===== src/rtl/axi_rd_arbiter_if.sv =====
// Read-channel bundle shared by the two upstream requesters and the
// downstream AXI port: address handshake plus read-data handshake.
interface axi_rd_arbiter_if;
    logic [31:0] araddr;
    logic [3:0]  arlen;
    logic        arvalid;
    logic        arready;
    logic [31:0] rdata;
    logic        rlast;
    logic        rvalid;
    logic        rready;

    // Side that issues read requests and consumes data.
    modport master (
        output araddr, arlen, arvalid, rready,
        input  arready, rdata, rlast, rvalid
    );

    // Side that accepts read requests and returns data.
    modport slave (
        input  araddr, arlen, arvalid, rready,
        output arready, rdata, rlast, rvalid
    );
endinterface


===== src/rtl/axi_rd_arbiter.sv =====
// Two-into-one AXI read arbiter: instruction and data requesters share a
// single downstream read port, one burst outstanding at a time, with
// round-robin arbitration on ties. Beats are routed by the registered grant.
module axi_rd_arbiter #(
    parameter logic [3:0] INST_ID = 4'd0,
    parameter logic [3:0] DATA_ID = 4'd1
) (
    input  logic               clk,
    input  logic               rst,
    axi_rd_arbiter_if.slave    i_bus,
    axi_rd_arbiter_if.slave    d_bus,
    axi_rd_arbiter_if.master   m_bus,
    output logic [3:0]         m_arid,
    output logic [2:0]         m_arsize,
    output logic [1:0]         m_arburst,
    input  logic [3:0]         m_rid
);

    localparam logic RST_ENABLE = 1'b1;

    typedef enum logic [1:0] {
        ST_IDLE = 2'd0,
        ST_ADDR = 2'd1,
        ST_DATA = 2'd2
    } state_t;

    state_t      state_r;
    state_t      state_s;
    logic        grant_d_r;     // 1: data side owns the current burst
    logic        grant_d_s;
    logic        last_d_r;      // 1: data side owned the previous burst
    logic        start_s;       // IDLE -> ADDR transition this cycle
    logic        done_s;        // last beat handed over this cycle
    logic [31:0] araddr_r;
    logic [3:0]  arlen_r;
    logic [3:0]  arid_r;

    logic        m_arvalid_s;
    logic        m_rready_s;
    logic        i_arready_s;
    logic        d_arready_s;
    logic [31:0] i_rdata_s;
    logic [31:0] d_rdata_s;
    logic        i_rlast_s;
    logic        d_rlast_s;
    logic        i_rvalid_s;
    logic        d_rvalid_s;

    // Routing ignores the downstream ID; it is consumed here only.
    logic        unused_rid_s;
    assign unused_rid_s = ^m_rid;

    // Next-state, grant selection and all handshake/data routing.
    always_comb begin
        state_s     = state_r;
        grant_d_s   = grant_d_r;
        start_s     = 1'b0;
        done_s      = 1'b0;
        m_arvalid_s = 1'b0;
        m_rready_s  = 1'b0;
        i_arready_s = 1'b0;
        d_arready_s = 1'b0;
        i_rdata_s   = 32'h0000_0000;
        d_rdata_s   = 32'h0000_0000;
        i_rlast_s   = 1'b0;
        d_rlast_s   = 1'b0;
        i_rvalid_s  = 1'b0;
        d_rvalid_s  = 1'b0;
        case (state_r)
            ST_IDLE: begin
                if (i_bus.arvalid || d_bus.arvalid) begin
                    start_s = 1'b1;
                    state_s = ST_ADDR;
                    if (i_bus.arvalid && d_bus.arvalid) begin
                        // Tie: the side that did not win last time goes now.
                        grant_d_s = ~last_d_r;
                    end else begin
                        grant_d_s = d_bus.arvalid;
                    end
                end else begin
                    state_s = ST_IDLE;
                end
            end
            ST_ADDR: begin
                m_arvalid_s = 1'b1;
                if (grant_d_r) begin
                    d_arready_s = m_bus.arready;
                end else begin
                    i_arready_s = m_bus.arready;
                end
                if (m_bus.arready) begin
                    state_s = ST_DATA;
                end else begin
                    state_s = ST_ADDR;
                end
            end
            ST_DATA: begin
                if (grant_d_r) begin
                    m_rready_s = d_bus.rready;
                    d_rdata_s  = m_bus.rdata;
                    d_rlast_s  = m_bus.rlast;
                    d_rvalid_s = m_bus.rvalid;
                end else begin
                    m_rready_s = i_bus.rready;
                    i_rdata_s  = m_bus.rdata;
                    i_rlast_s  = m_bus.rlast;
                    i_rvalid_s = m_bus.rvalid;
                end
                if (m_bus.rvalid && m_rready_s && m_bus.rlast) begin
                    done_s  = 1'b1;
                    state_s = ST_IDLE;
                end else begin
                    state_s = ST_DATA;
                end
            end
            default: begin
                state_s = ST_IDLE;
            end
        endcase
    end

    // State register; reset aborts any burst in flight.
    always_ff @(posedge clk) begin
        if (rst == RST_ENABLE) begin
            state_r <= ST_IDLE;
        end else begin
            state_r <= state_s;
        end
    end

    // Grant, fairness history and latched downstream address fields.
    always_ff @(posedge clk) begin
        if (rst == RST_ENABLE) begin
            grant_d_r <= 1'b0;
            last_d_r  <= 1'b0;
            araddr_r  <= 32'h0000_0000;
            arlen_r   <= 4'd0;
            arid_r    <= INST_ID;
        end else begin
            if (start_s) begin
                grant_d_r <= grant_d_s;
                araddr_r  <= grant_d_s ? d_bus.araddr : i_bus.araddr;
                arlen_r   <= grant_d_s ? d_bus.arlen  : i_bus.arlen;
                arid_r    <= grant_d_s ? DATA_ID      : INST_ID;
            end else begin
                grant_d_r <= grant_d_r;
                araddr_r  <= araddr_r;
                arlen_r   <= arlen_r;
                arid_r    <= arid_r;
            end
            if (done_s) begin
                last_d_r <= grant_d_r;
            end else begin
                last_d_r <= last_d_r;
            end
        end
    end

    assign m_bus.araddr  = araddr_r;
    assign m_bus.arlen   = arlen_r;
    assign m_arid        = arid_r;
    assign m_arsize      = 3'b010;
    assign m_arburst     = 2'b01;
    assign m_bus.arvalid = m_arvalid_s;
    assign m_bus.rready  = m_rready_s;

    assign i_bus.arready = i_arready_s;
    assign i_bus.rdata   = i_rdata_s;
    assign i_bus.rlast   = i_rlast_s;
    assign i_bus.rvalid  = i_rvalid_s;

    assign d_bus.arready = d_arready_s;
    assign d_bus.rdata   = d_rdata_s;
    assign d_bus.rlast   = d_rlast_s;
    assign d_bus.rvalid  = d_rvalid_s;

endmodule


===== src/flat_wrapper.sv =====
// flat-port wrapper written by rule: the top's interface ports become plain ports
module axi_rd_arbiter_flat 
#(
    parameter logic [3:0] INST_ID = 4'd0,
    parameter logic [3:0] DATA_ID = 4'd1
)
  (clk, rst, m_arid, m_arsize, m_arburst, m_rid, i_bus_araddr, i_bus_arlen, i_bus_arvalid, i_bus_rready, i_bus_arready, i_bus_rdata, i_bus_rlast, i_bus_rvalid, d_bus_araddr, d_bus_arlen, d_bus_arvalid, d_bus_rready, d_bus_arready, d_bus_rdata, d_bus_rlast, d_bus_rvalid, m_bus_araddr, m_bus_arlen, m_bus_arvalid, m_bus_rready, m_bus_arready, m_bus_rdata, m_bus_rlast, m_bus_rvalid);
  axi_rd_arbiter_if i_bus_i ();
  axi_rd_arbiter_if d_bus_i ();
  axi_rd_arbiter_if m_bus_i ();
  input  logic clk;
  input  logic rst;
  output logic [3:0] m_arid;
  output logic [2:0] m_arsize;
  output logic [1:0] m_arburst;
  input  logic [3:0] m_rid;
  input wire logic [$bits(i_bus_i.araddr)-1:0] i_bus_araddr;
  input wire logic [$bits(i_bus_i.arlen)-1:0] i_bus_arlen;
  input wire logic [$bits(i_bus_i.arvalid)-1:0] i_bus_arvalid;
  input wire logic [$bits(i_bus_i.rready)-1:0] i_bus_rready;
  output wire logic [$bits(i_bus_i.arready)-1:0] i_bus_arready;
  output wire logic [$bits(i_bus_i.rdata)-1:0] i_bus_rdata;
  output wire logic [$bits(i_bus_i.rlast)-1:0] i_bus_rlast;
  output wire logic [$bits(i_bus_i.rvalid)-1:0] i_bus_rvalid;
  input wire logic [$bits(d_bus_i.araddr)-1:0] d_bus_araddr;
  input wire logic [$bits(d_bus_i.arlen)-1:0] d_bus_arlen;
  input wire logic [$bits(d_bus_i.arvalid)-1:0] d_bus_arvalid;
  input wire logic [$bits(d_bus_i.rready)-1:0] d_bus_rready;
  output wire logic [$bits(d_bus_i.arready)-1:0] d_bus_arready;
  output wire logic [$bits(d_bus_i.rdata)-1:0] d_bus_rdata;
  output wire logic [$bits(d_bus_i.rlast)-1:0] d_bus_rlast;
  output wire logic [$bits(d_bus_i.rvalid)-1:0] d_bus_rvalid;
  output wire logic [$bits(m_bus_i.araddr)-1:0] m_bus_araddr;
  output wire logic [$bits(m_bus_i.arlen)-1:0] m_bus_arlen;
  output wire logic [$bits(m_bus_i.arvalid)-1:0] m_bus_arvalid;
  output wire logic [$bits(m_bus_i.rready)-1:0] m_bus_rready;
  input wire logic [$bits(m_bus_i.arready)-1:0] m_bus_arready;
  input wire logic [$bits(m_bus_i.rdata)-1:0] m_bus_rdata;
  input wire logic [$bits(m_bus_i.rlast)-1:0] m_bus_rlast;
  input wire logic [$bits(m_bus_i.rvalid)-1:0] m_bus_rvalid;
  assign i_bus_i.araddr = i_bus_araddr;
  assign i_bus_i.arlen = i_bus_arlen;
  assign i_bus_i.arvalid = i_bus_arvalid;
  assign i_bus_i.rready = i_bus_rready;
  assign i_bus_arready = i_bus_i.arready;
  assign i_bus_rdata = i_bus_i.rdata;
  assign i_bus_rlast = i_bus_i.rlast;
  assign i_bus_rvalid = i_bus_i.rvalid;
  assign d_bus_i.araddr = d_bus_araddr;
  assign d_bus_i.arlen = d_bus_arlen;
  assign d_bus_i.arvalid = d_bus_arvalid;
  assign d_bus_i.rready = d_bus_rready;
  assign d_bus_arready = d_bus_i.arready;
  assign d_bus_rdata = d_bus_i.rdata;
  assign d_bus_rlast = d_bus_i.rlast;
  assign d_bus_rvalid = d_bus_i.rvalid;
  assign m_bus_araddr = m_bus_i.araddr;
  assign m_bus_arlen = m_bus_i.arlen;
  assign m_bus_arvalid = m_bus_i.arvalid;
  assign m_bus_rready = m_bus_i.rready;
  assign m_bus_i.arready = m_bus_arready;
  assign m_bus_i.rdata = m_bus_rdata;
  assign m_bus_i.rlast = m_bus_rlast;
  assign m_bus_i.rvalid = m_bus_rvalid;
  axi_rd_arbiter #(.INST_ID(INST_ID), .DATA_ID(DATA_ID)) u_core (.clk(clk), .rst(rst), .i_bus(i_bus_i), .d_bus(d_bus_i), .m_bus(m_bus_i), .m_arid(m_arid), .m_arsize(m_arsize), .m_arburst(m_arburst), .m_rid(m_rid));
endmodule

===== config.mk =====
export PLATFORM = asap7
export DESIGN_NAME = axi_rd_arbiter_flat
export DESIGN_NICKNAME = d
export VERILOG_FILES = /design/src/rtl/axi_rd_arbiter_if.sv /design/src/rtl/axi_rd_arbiter.sv /design/src/flat_wrapper.sv
export SDC_FILE = /design/constraint.sdc
export NUM_CORES = 1
export LEC_CHECK = 0
export ABC_AREA = 1
export ABC_CLOCK_PERIOD_IN_PS = 625
export BUFFER_PORTS_ARGS = -buffer_cell BUFx2_ASAP7_75t_R
export CORE_MARGIN = 0.5
export CORE_UTILIZATION = 40
export CORNER = TC
export DETAILED_ROUTE_END_ITERATION = 6
export PLACE_DENSITY = 0.76
export SYNTH_ARGS = -nofsm -noshare
export SYNTH_HDL_FRONTEND = slang
export SYNTH_SLANG_ARGS = --single-unit

===== constraint.sdc =====
# times in ps, capacitances in fF
create_clock -name clk -period 625 [get_ports clk]
set_clock_uncertainty 20 [all_clocks]
set_input_delay 31.25 -clock clk [delete_from_list [all_inputs] [get_ports clk]]
set_output_delay 31.25 -clock clk [all_outputs]
set_load 2 [all_outputs]

## Word level (Yosys, flattened, before mapping)

Cells that the tools add are included.

| storage, ports and cells | value |
|---|---|
| bits in registers | 44 |
| word-level logic and storage cells | 48 |

| operators by class | value |
|---|---|
| equality and inequality tests | 2 |
| muxes and demuxes | 34 |
| bitwise logic cells | 1 |
| reduce and logical (&&, ||, !) cells | 5 |

Operators with widths:

| cell | number |
|---|---|
| $mux 32 | 5 |
| $mux 1 | 25 |
| $pmux 2 s3 | 1 |
| $mux 2 | 2 |
| $mux 4 | 1 |
| $logic_and 1x1->1 | 3 |
| $eq 2x1->1 const B | 1 |
| $eq 2x2->1 const B | 1 |
| $logic_not 2->1 | 1 |
| $logic_or 1x1->1 | 1 |
| $not 1->1 | 1 |

## Logic depth before layout (Yosys ltp)

Gate-level depths: netlist of run 1.

| logic depth | value |
|---|---|
| depth in word-level cells | 6 |
| gate-level depth with buffers | 7 |
| gate-level depth less buffers | 6 |

## Worst setup path before layout of run 1

OpenSTA, ideal clock, no wires.

| path | value |
|---|---|
| path type | reg-to-output |
| start | register u_core.state_r[0] |
| end | output d_bus_rdata[11] |
| arrival | 217.9 ps |
| data required time | 573.8 ps |
| path slack | 355.9 ps |
| cell stages (with the launch flop) | 6 |
| path buffers | 2 |
| path through | DFFHQNx1 INVx1 NOR2x1 BUFx2 BUFx3 AND3x1 |

| on the way | value |
|---|---|
| cells in the longest elaborated chain, start to end | 2 |

Ends and longest elaborated chain:

| what | RTL line | text |
|---|---|---|
| start: declaration | axi_rd_arbiter.sv:27 | `state_t state_r;` |
| start signal: assignment | axi_rd_arbiter.sv:127 | `state_r <= state_s;` |
| $eq 2x2->1 | axi_rd_arbiter.sv:69 | `case (state_r)` |
| $mux 32 | axi_rd_arbiter.sv:69 |  |
| end: declaration | flat_wrapper.sv:30 | `output wire logic [$bits(d_bus_i.rdata)-1:0] d_bus_rdata;` |

Every way passes these cells.

## Worst setup path after layout of run 1

| path | value |
|---|---|
| start | register u_core.state_r[1] |
| end | register u_core.araddr_r[22], in the netlist u_core.m_bus.araddr[22] |

| on the way | value |
|---|---|
| cells in the longest elaborated chain, start to end | 3 |

Ends and longest elaborated chain:

| what | RTL line | text |
|---|---|---|
| $logic_not 2->1 * | axi_rd_arbiter.sv:69 |  |
| $mux 1 | axi_rd_arbiter.sv:69 |  |
| $mux 32 | axi_rd_arbiter.sv:142 | `araddr_r <= grant_d_s ? d_bus.araddr : i_bus.araddr;` |
| end signal: assignment | axi_rd_arbiter.sv:142 |  |
| end signal: assignment | axi_rd_arbiter.sv:147 | `araddr_r <= araddr_r;` |
| end: declaration | axi_rd_arbiter.sv:34 | `logic [31:0] araddr_r;` |

Every way passes the cells marked *; elsewhere a longest branch is shown, timed or not.
A chain may end at the register's enable or synchronous reset.

==> results.json, run 1 <==
{
  "status": "completed",
  "setup_tns_ps": 0,
  "clk_latency_ps": 54,
  "ctsResizeCount": 0,
  "synth_area_um2": 43.5,
  "tightest_slew_ps": 229,
  "yosysMostFrequentCell": "INVx1",
  "p_leak_nw": 62.2,
  "finalNetCount": 870,
  "drt-initial-drc-count": 88,
  "hold_viol": 0,
  "min_to": "u_core.state_r[1]$_SDFF_PP0_",
  "syn_to_final_growth_pct": 62.8,
  "crit_family": "simple AND/OR/NAND/NOR gates",
  "wl_m4_um": 134,
  "cts_made_buffers": 5,
  "drv_slew": 0,
  "cts_hold_buf": 140,
  "synth.largest_area_cell": "DFFHQNx1",
  "fillers": 575,
  "dp_hpwl_um": 854,
  "cp_slowest_cell": "NOR2x2",
  "fmax_mhz": 2200,
  "post_drt_wl_per_cell_um": 1.57,
  "cts.htree.levels": 2,
  "yosys_most_used_dff": "DFFHQNx1",
  "slew_headroom": 0.286,
  "clk_path_buf_depth": 2,
  "ys_async_sr_fraction": 0,
  "grt_overflow": 0,
  "min-delay-start": "m_bus_arready",
  "hold_class": "primary input to flip-flop",
  "grt_use_total": 0.120,
  "crit_buf_inv": 3,
  "cp_common_cell": "BUFx2",
  "crit_path_max_fanout": 37,
  "post-route-util": 0.666,
  "worstSetupPathType": "flip-flop to flip-flop",
  "reg2reg_setup_slack_ps": 171,
  "netlist.area_leader.share": 0.268,
  "avgSynthCellArea_um2": 0.107,
  "yosys-top-cells-area": "DFFHQNx1 (27%), OAI21x1 (20%), AND3x1 (13%), AOI21x1 (11%), INVx1 (8.1%)",
  "grt_pass1_vias": 4971,
  "firstDrtPassIters": 4,
  "crit_path_start_kind": "flip-flop",
  "setup_viol_count_final": 0,
  "yosysSeqAreaShare": 0.268,
  "finalPower_w": 0.000284,
  "power_density_nw_per_um2": 4000,
  "netlist_instances": 408,
  "synth.distinct_cells": 19,
  "via_count": 4922,
  "wl_m2_um": 440,
  "clk_pin_slew_ps": 37,
  "slowest_delay_ps": 87,
  "wl_m3_um": 663,
  "finalCriticalPeriod_ps": 454,
  "ant_nets": 0,
  "reg2reg_to": "u_core.m_bus.araddr[22]$_SDFFE_PP0P_",
  "die_h_um": 11.4,
  "ys_ff_latch": 40,
  "cp.arrival_ps": 480,
  "io_buffers": 221,
  "fin_crit_sh": 0.727,
  "die_area_um2": 131,
  "critPathCaptureType": "flip-flop",
  "path_cells": "NAND3x2 > BUFx3 > NOR2x1 > NOR2x2 > OAI21x1 > BUFx2 > AOI21x1 > BUFx2",
  "die_x_um": 11.4,
  "route.detailed.drc": 0,
  "drv_cap": 0,
  "viasPerCell": 5.93,
  "grt_max_degree": 63,
  "cts_root_buf": "BUFx2",
  "drive_above_1_share": 0.517,
  "rsz0062_at_grt": "no",
  "cts_tree": "built",
  "grt_pass1_wl_um": 2140,
  "ioPinCount": 234,
  "synthTopCellsByCount": "INVx1 (81), OAI21x1 (74), AND3x1 (66), AOI21x1 (40), DFFHQNx1 (40)",
  "irDropWorstVdd_uv": 1750,
  "routed_wirelength_um": 1300,
  "gp_congestion": 0.534,
  "worstHoldPathCells": 4,
  "cts.sinks": 40,
  "yosysWarnings": 1,
  "coreArea_um2": 106,
  "rows": 38,
  "post-cts-setup-buffer-count": 0,
  "diodes": 0,
  "crit_required_ps": 651,
  "start_util": 0.409,
  "timing.rr.start": "u_core.state_r[1]$_SDFF_PP0_",
  "reg2regPathDepth": 8
}
==> metal layers <==
layer / vias to the layer above / global-route usage / share of wire
M7: - / 0 / 0
M1: 1996 / - / -
M2: 2488 / 0.238 / 0.34
M6: 2 / 0 / 0
M3: 343 / 0.263 / 0.51
M5: 2 / 0.0358 / 0.048
M4: 91 / 0.0452 / 0.10
==> logic make-up (layout without fill, tap and decap cells) <==
group	after synthesis	in the layout	share of synthesized area
other	2	8	0.00201
buffers and inverters	126	466	0.164
DFF	40	40	0.268
AOI/OAI and AO/OA	152	152	0.382
and+or+nand+nor	88	88	0.184
==> per-stage QoR <==
step	hold slack [ps]	setup WS (ps)	std cells	cell area (um^2)
6_report	2.75	171	830	70.8
5_1_grt	1.53	169	830	70.8
4_1_cts	-27.3	188	822	70.3
3_5_place_dp	37.7	231	674	59.2
3_3_place_gp	37.3	237	674	59.2
2_1_floorplan	19.0	356	414	43.8
==> worst register-to-register path, delay by kind of cell (launching register included) <==
| kind | cells | stage delay [ps] |
|---|---|---|
| simple gates | 3 | 153 |
| buf+inv | 3 | 125 |
| compound gates | 2 | 70 |
| flops | 1 | 78 |
==> how the worst max path moves through the flow <==
| stage | start | slack (ps) | cells after the start | to |
|---|---|---|---|---|
| 5_1_grt | u_core.state_r[1]$_SDFF_PP0_ | 169 | 8 | u_core.m_bus.araddr[22]$_SDFFE_PP0P_ |
| 2_1_floorplan | u_core.state_r[0]$_SDFF_PP0_ | 356 | 5 | d_bus_rdata[11] |
| 4_1_cts | u_core.state_r[1]$_SDFF_PP0_ | 188 | 8 | u_core.m_bus.araddr[15]$_SDFFE_PP0P_ |
| 3_3_place_gp | u_core.state_r[1]$_SDFF_PP0_ | 237 | 6 | u_core.m_bus.araddr[15]$_SDFFE_PP0P_ |
| 6_report | u_core.state_r[1]$_SDFF_PP0_ | 171 | 8 | u_core.m_bus.araddr[22]$_SDFFE_PP0P_ |
| 3_5_place_dp | u_core.state_r[0]$_SDFF_PP0_ | 231 | 6 | u_core.m_bus.araddr[2]$_SDFFE_PP0P_ |
==> state kept, by name, summed over array words and instances, names as in the netlist <==
signal and flops:
u_core.state_r 2, u_core.last_d_r 1, u_core.m_bus.arlen 4, u_core.m_bus.araddr 32
u_core.m_arid 1
==> cells in the final DEF, fill, tap and decap left out, drive strengths merged, types with 6 or more instances in the layout <==
cell	synthesis	routed
DFFHQN	40	40
NOR2	11	11
AOI21	40	40
TIELO	1	6
OAI21	74	74
AND3	66	66
BUF	43	382
AO21	38	38
NAND2	7	7
INV	83	84
==> layout make-up <==
type                    instances  area, um^2  share of cell area
clock inverters                 1       0.102             0.00144
well taps                      76        2.22              0.0313
flip-flops and latches         40        11.7               0.165
multi-input cells             240        24.6               0.348
tie cells                       8       0.350             0.00494
inverters                      83        3.67              0.0519
clock buffers                   7       0.773              0.0109
repair buffers                375        27.4               0.387
==> power by group <==
| part | leakage [nW] | internal [W] | switching [W] |
|---|---|---|---|
| clock | 1.08 | 0.0000226 | 0.0000268 |
| sequential | 9.09 | 0.0000908 | 0.00000647 |
| combinational | 52.0 | 0.0000642 | 0.0000728 |
(Power assumes the default switching activity.)
==> run 2, diff against run 1 <==
ABC_CLOCK_PERIOD_IN_PS = 440   (was 625)
clock period = 440 ps   (was 625 ps; I/O delays follow)
==> run 2 against run 1 <==
  * Combinational power grew 44%
  * First-iteration DRC count decreased by 13%
  * Routed wire length grew 1.9%
  * Clock power rose by 34%
==> results.json, run 2 (synthesis results as in run 1) <==
{
  "status": "completed",
  "die_x_um": 11.4,
  "crit_buf_inv": 3,
  "reg2reg_to": "u_core.m_bus.araddr[22]$_SDFFE_PP0P_",
  "hold_viol": 0,
  "clk_path_buf_depth": 2,
  "cts_made_buffers": 5,
  "worstSetupPathType": "flip-flop to output port",
  "gp_congestion": 0.539,
  "crit_path_start_kind": "flip-flop",
  "syn_to_final_growth_pct": 63.8,
  "slew_headroom": 0.457,
  "post_drt_wl_per_cell_um": 1.59,
  "dp_hpwl_um": 871,
  "largest_reg_flops": 32,
  "viasPerCell": 5.99,
  "mostFrequentLayoutCells": "BUFx2 (378), INVx1 (81), OAI21x1 (74), AND3x1 (66)",
  "crit_path_max_fanout": 62,
  "cts.htree.levels": 2,
  "finalCriticalPeriod_ps": 368,
  "m4_usage": 0.0424,
  "rsz0062_at_grt": "no",
  "top_usage_layer": "M3",
  "slowest_delay_ps": 82,
  "tightest_slew_ps": 174,
  "use_m3": 0.278,
  "reg2regPathDepth": 8,
  "clk_pin_slew_ps": 39,
  "cts_root_buf": "BUFx2",
  "ioPinCount": 234,
  "post-place-ws_ps": 141,
  "grt_overflow": 0,
  "grt_max_degree": 63,
  "drt-initial-drc-count": 77,
  "fmax_mhz": 2720,
  "setup_tns_ps": 0,
  "power_density_nw_per_um2": 5630,
  "fin_crit_sh": 0.835,
  "path_cells": "INVx1 > NOR2x1 > BUFx6f > AND3x1 > BUFx2",
  "min_to": "u_core.state_r[1]$_SDFF_PP0_",
  "grt_pass1_wl_um": 2180,
  "ant_nets": 0,
  "diodes": 0,
  "cp.arrival_ps": 326,
  "die_h_um": 11.4,
  "drive_above_1_share": 0.520,
  "irDropWorstVdd_uv": 2090,
  "crit_required_ps": 398,
  "grt_use_total": 0.124,
  "firstDrtPassIters": 3,
  "routed_wirelength_um": 1330,
  "crit_path_start": "u_core.state_r[0]$_SDFF_PP0_",
  "via_count": 5005,
  "grt_pass1_vias": 5072,
  "drv_cap": 0,
  "cts_tree": "built",
  "multi_input_area_um2": 24.6,
  "cp_slowest_cell": "DFFHQNx1",
  "worstHoldPathCells": 5,
  "drv_slew": 0,
  "timing.rr.start": "u_core.state_r[1]$_SDFF_PP0_",
  "finalPower_w": 0.000402,
  "clk_latency_ps": 54,
  "coreArea_um2": 106,
  "layout_commonest_cell": "BUFx2",
  "io_buffers": 221,
  "finalNetCount": 875,
  "critPathCaptureType": "output port",
  "post-cts-setup-buffer-count": 0,
  "grtUsagem2": 0.242,
  "start_util": 0.409,
  "min-delay-start": "d_bus_rready",
  "seq_area_um2": 11.7,
  "hold_class": "primary input to flip-flop",
  "setup_viol_count_final": 0,
  "finalWorstSetupSlack_ps": 72.4,
  "ctsResizeCount": 0,
  "die_area_um2": 131,
  "fillers": 577,
  "crit_family": "buffers and inverters",
  "rows": 38,
  "p_leak_nw": 62.8,
  "reg2reg_setup_slack_ps": 105,
  "cts.sinks": 40,
  "route.detailed.drc": 0
}
-- run 2: cell count changes in the layout (fill, tap and decap cells not counted), sizes merged --
cell and delta:
BUF +5
-- run 2: worst max-delay path by stage --
stage | cells past startpoint | slack [ps] | end
4_1_cts | 5 | 74 | d_bus_rdata[14]
5_1_grt | 5 | 60 | d_bus_rdata[14]
2_1_floorplan | 6 | 178 | u_core.m_bus.araddr[25]$_SDFFE_PP0P_
3_5_place_dp | 5 | 141 | d_bus_rdata[14]
3_3_place_gp | 5 | 146 | d_bus_rdata[23]
6_report | 5 | 72 | d_bus_rdata[14]
-- run 2: area by class of cell --
cell class / instances / area share
Inverter: 83 / 0.0516
Clock buffer: 7 / 0.00962
Clock inverter: 1 / 0.00164
Sequential cell: 40 / 0.164
Timing Repair Buffer: 380 / 0.392
Multi-Input combinational cell: 240 / 0.346
Tap cell: 76 / 0.0311
Tie cell: 8 / 0.00491
-- run 2: timing repair --
item                                   CTS  global route
setup endpoints to repair                0             0
endpoints found under the hold margin   39             4
hold buffers                           140            12
-- run 2: power by group --
part	internal (W)	switching (W)
Sequential	0.000129	0.00000981
Combinational	0.0000925	0.000104
Clock	0.0000269	0.0000393
Total	0.000248	0.000153
-- run 2: tightest hold or removal path, stage by stage --
cell     delay (ps)
BUFx2            14
NAND2x1           9
AO21x1           26
OAI21x1          16
AOI21x1          10
-- run 2: per-layer routing --
metal | vias to the layer above | wire length [um]
M5 | 0 | 60
M6 | 0 | 0
M4 | 96 | 140
M7 | - | 0
M2 | 2546 | 435
M3 | 357 | 691
M1 | 2006 | -
-- run 2: stage by stage --
stage | cells | utilization | cell area, um^2 | hold slack (ps)
after CTS | 823 | 0.662 | 70.4 | -36.7
after detailed placement | 675 | 0.558 | 59.4 | 28.5
after global placement | 675 | 0.558 | 59.4 | 28.2
after global routing | 835 | 0.670 | 71.3 | 0.881
after floorplan | 414 | - | 43.8 | 9.73
final | 835 | 0.670 | 71.3 | 2.15
==> run 3, diff against run 2 <==
ABC_CLOCK_PERIOD_IN_PS = 360   (was 440)
clock period = 360 ps   (was 440 ps; I/O delays follow)
==> run 3 against run 2 <==
  * Final area rose by 0.80%
  * Final cell count rose by 0.84%
  * Critical endpoint is now i_bus_rdata[13]
  * Setup slack got worse by 55 ps
  * Routed wire length fell by 2.4%
  * Largest cell class unchanged
  * Sequential share of layout area fell by 0.13 points
  * Critical path depth did not move
  * The run now ends with hold timing unresolved
  * First-iteration DRC count fell by 5.2%
  * Die area did not move
  * Combinational power rose by 22%
  * Register-to-register slack got worse by 74 ps
  * Clock-buffer cell count did not move
  * Non-clock buffer count rose by 7
==> results.json, run 3 (synthesis results as in run 1) <==
{
  "die_h_um": 11.4,
  "fillers": 548,
  "cp.arrival_ps": 304,
  "fmax_mhz": 2920,
  "start_util": 0.409,
  "finalCriticalPeriod_ps": 342,
  "post-cts-setup-buffer-count": 0,
  "mostFrequentLayoutCells": "BUFx2 (382), INVx1 (81), OAI21x1 (74), AND3x1 (66)",
  "dp_hpwl_um": 885,
  "firstDrtPassIters": 3,
  "ioPinCount": 234,
  "slew_headroom": 0.435,
  "whs_ps": -0.541,
  "ant_nets": 0,
  "die_area_um2": 131,
  "cts_tree": "built",
  "cts.htree.levels": 2,
  "die_x_um": 11.4,
  "cts.sinks": 40,
  "grt_overflow": 0,
  "crit_required_ps": 322,
  "cts_made_buffers": 5,
  "clk_pin_slew_ps": 44,
  "syn_to_final_growth_pct": 65.1,
  "setup_tns_ps": 0,
  "grt_use_total": 0.119,
  "crit_path_start_kind": "flip-flop",
  "layout_commonest_cell": "BUFx2",
  "diodes": 0,
  "viasPerCell": 5.86,
  "gp_congestion": 0.535,
  "tightest_slew_ps": 181,
  "clk_path_buf_depth": 2,
  "irDropWorstVdd_uv": 3650,
  "io_buffers": 221,
  "grt_max_degree": 47,
  "drv_slew": 0,
  "finalNonFillerCells": 842,
  "hold_viol": 2,
  "routed_wirelength_um": 1300,
  "cts_root_buf": "BUFx2",
  "rsz0062_at_grt": "no",
  "route.detailed.drc": 0,
  "status": "finished with violations",
  "crit_path_max_fanout": 46,
  "drive_above_1_share": 0.525,
  "violations": "hold timing",
  "grt_pass1_vias": 4985,
  "post_drt_wl_per_cell_um": 1.54,
  "clk_latency_ps": 54,
  "coreArea_um2": 106,
  "largest_reg_flops": 32,
  "ctsResizeCount": 0,
  "multi_input_area_um2": 24.6,
  "grt_pass1_wl_um": 2120,
  "seq_area_um2": 11.7,
  "finalNetCount": 882,
  "drt-initial-drc-count": 73,
  "setup_viol_count_final": 0,
  "fin_crit_sh": 0.951,
  "drv_cap": 0,
  "rows": 38,
  "via_count": 4931,
  "hold_class": "primary input to flip-flop",
  "post-place-cells": 678,
  "reg2reg_setup_slack_ps": 31,
  "worstSetupPathType": "flip-flop to output port",
  "p_leak_nw": 63.5,
  "critPathCaptureType": "output port",
  "power_density_nw_per_um2": 6910
}
run 3: through the flow:
stage	area [um^2]	util	hold WS (ps)	total power (W)	setup slack, ps
2_1_floorplan	43.8	-	5.73	0.000312	98.0
3_3_place_gp	59.6	0.560	24.0	0.000362	85.5
3_5_place_dp	59.6	0.560	24.5	0.000364	83.1
4_1_cts	70.7	0.664	-39.6	0.000490	17.6
5_1_grt	71.8	0.675	0.0857	0.000512	2.51
6_report	71.8	0.675	-0.541	0.000496	17.7
run 3: per-layer routing:
metal  up-vias  global-route usage  routed length, um
M1        2020                   -                  -
M2        2476               0.233                424
M3         343               0.266                670
M6           0                   0                  0
M7           -                   0                  0
M4          92              0.0427                137
M5           0              0.0339                 63
run 3: worst paths after layout:
kind,endpoint,depth (start not counted),startpoint
max,i_bus_rdata[13],5,u_core.state_r[0]$_SDFF_PP0_
min,u_core.m_bus.araddr[13]$_SDFFE_PP0P_,7,i_bus_araddr[13]
max reg2reg,u_core.m_bus.araddr[2]$_SDFFE_PP0P_,8,u_core.state_r[1]$_SDFF_PP0_
min reg2reg,u_core.last_d_r$_SDFFE_PP0P_,3,u_core.last_d_r$_SDFFE_PP0P_
run 3: critical path: stages, from the launching register on:
cell      delay (ps)
DFFHQNx1          82
INVx1             22
NOR2x1            17
BUFx3             57
AND3x1            41
BUFx2             23
run 3: layout make-up:
| cell class | count | share of cell area |
|---|---|---|
| Inverter | 83 | 0.0511 |
| Clock inverter | 1 | 0.00142 |
| Clock buffer | 7 | 0.0108 |
| Multi-Input combinational cell | 240 | 0.343 |
| Sequential cell | 40 | 0.162 |
| Timing Repair Buffer | 387 | 0.396 |
| Tap cell | 76 | 0.0309 |
| Tie cell | 8 | 0.00487 |
run 3: report_power, final:
group	total (W)	internal [W]	switching, W
registers	0.000169	0.000158	0.0000118
logic	0.000240	0.000114	0.000126
clock network	0.0000862	0.0000392	0.0000470
total	0.000496	0.000311	0.000185
run 3: what timing repair did:
item,4_1_cts,5_1_grt
endpoints found under the hold margin,39,8
setup endpoints to repair,0,0
hold buffers,140,16
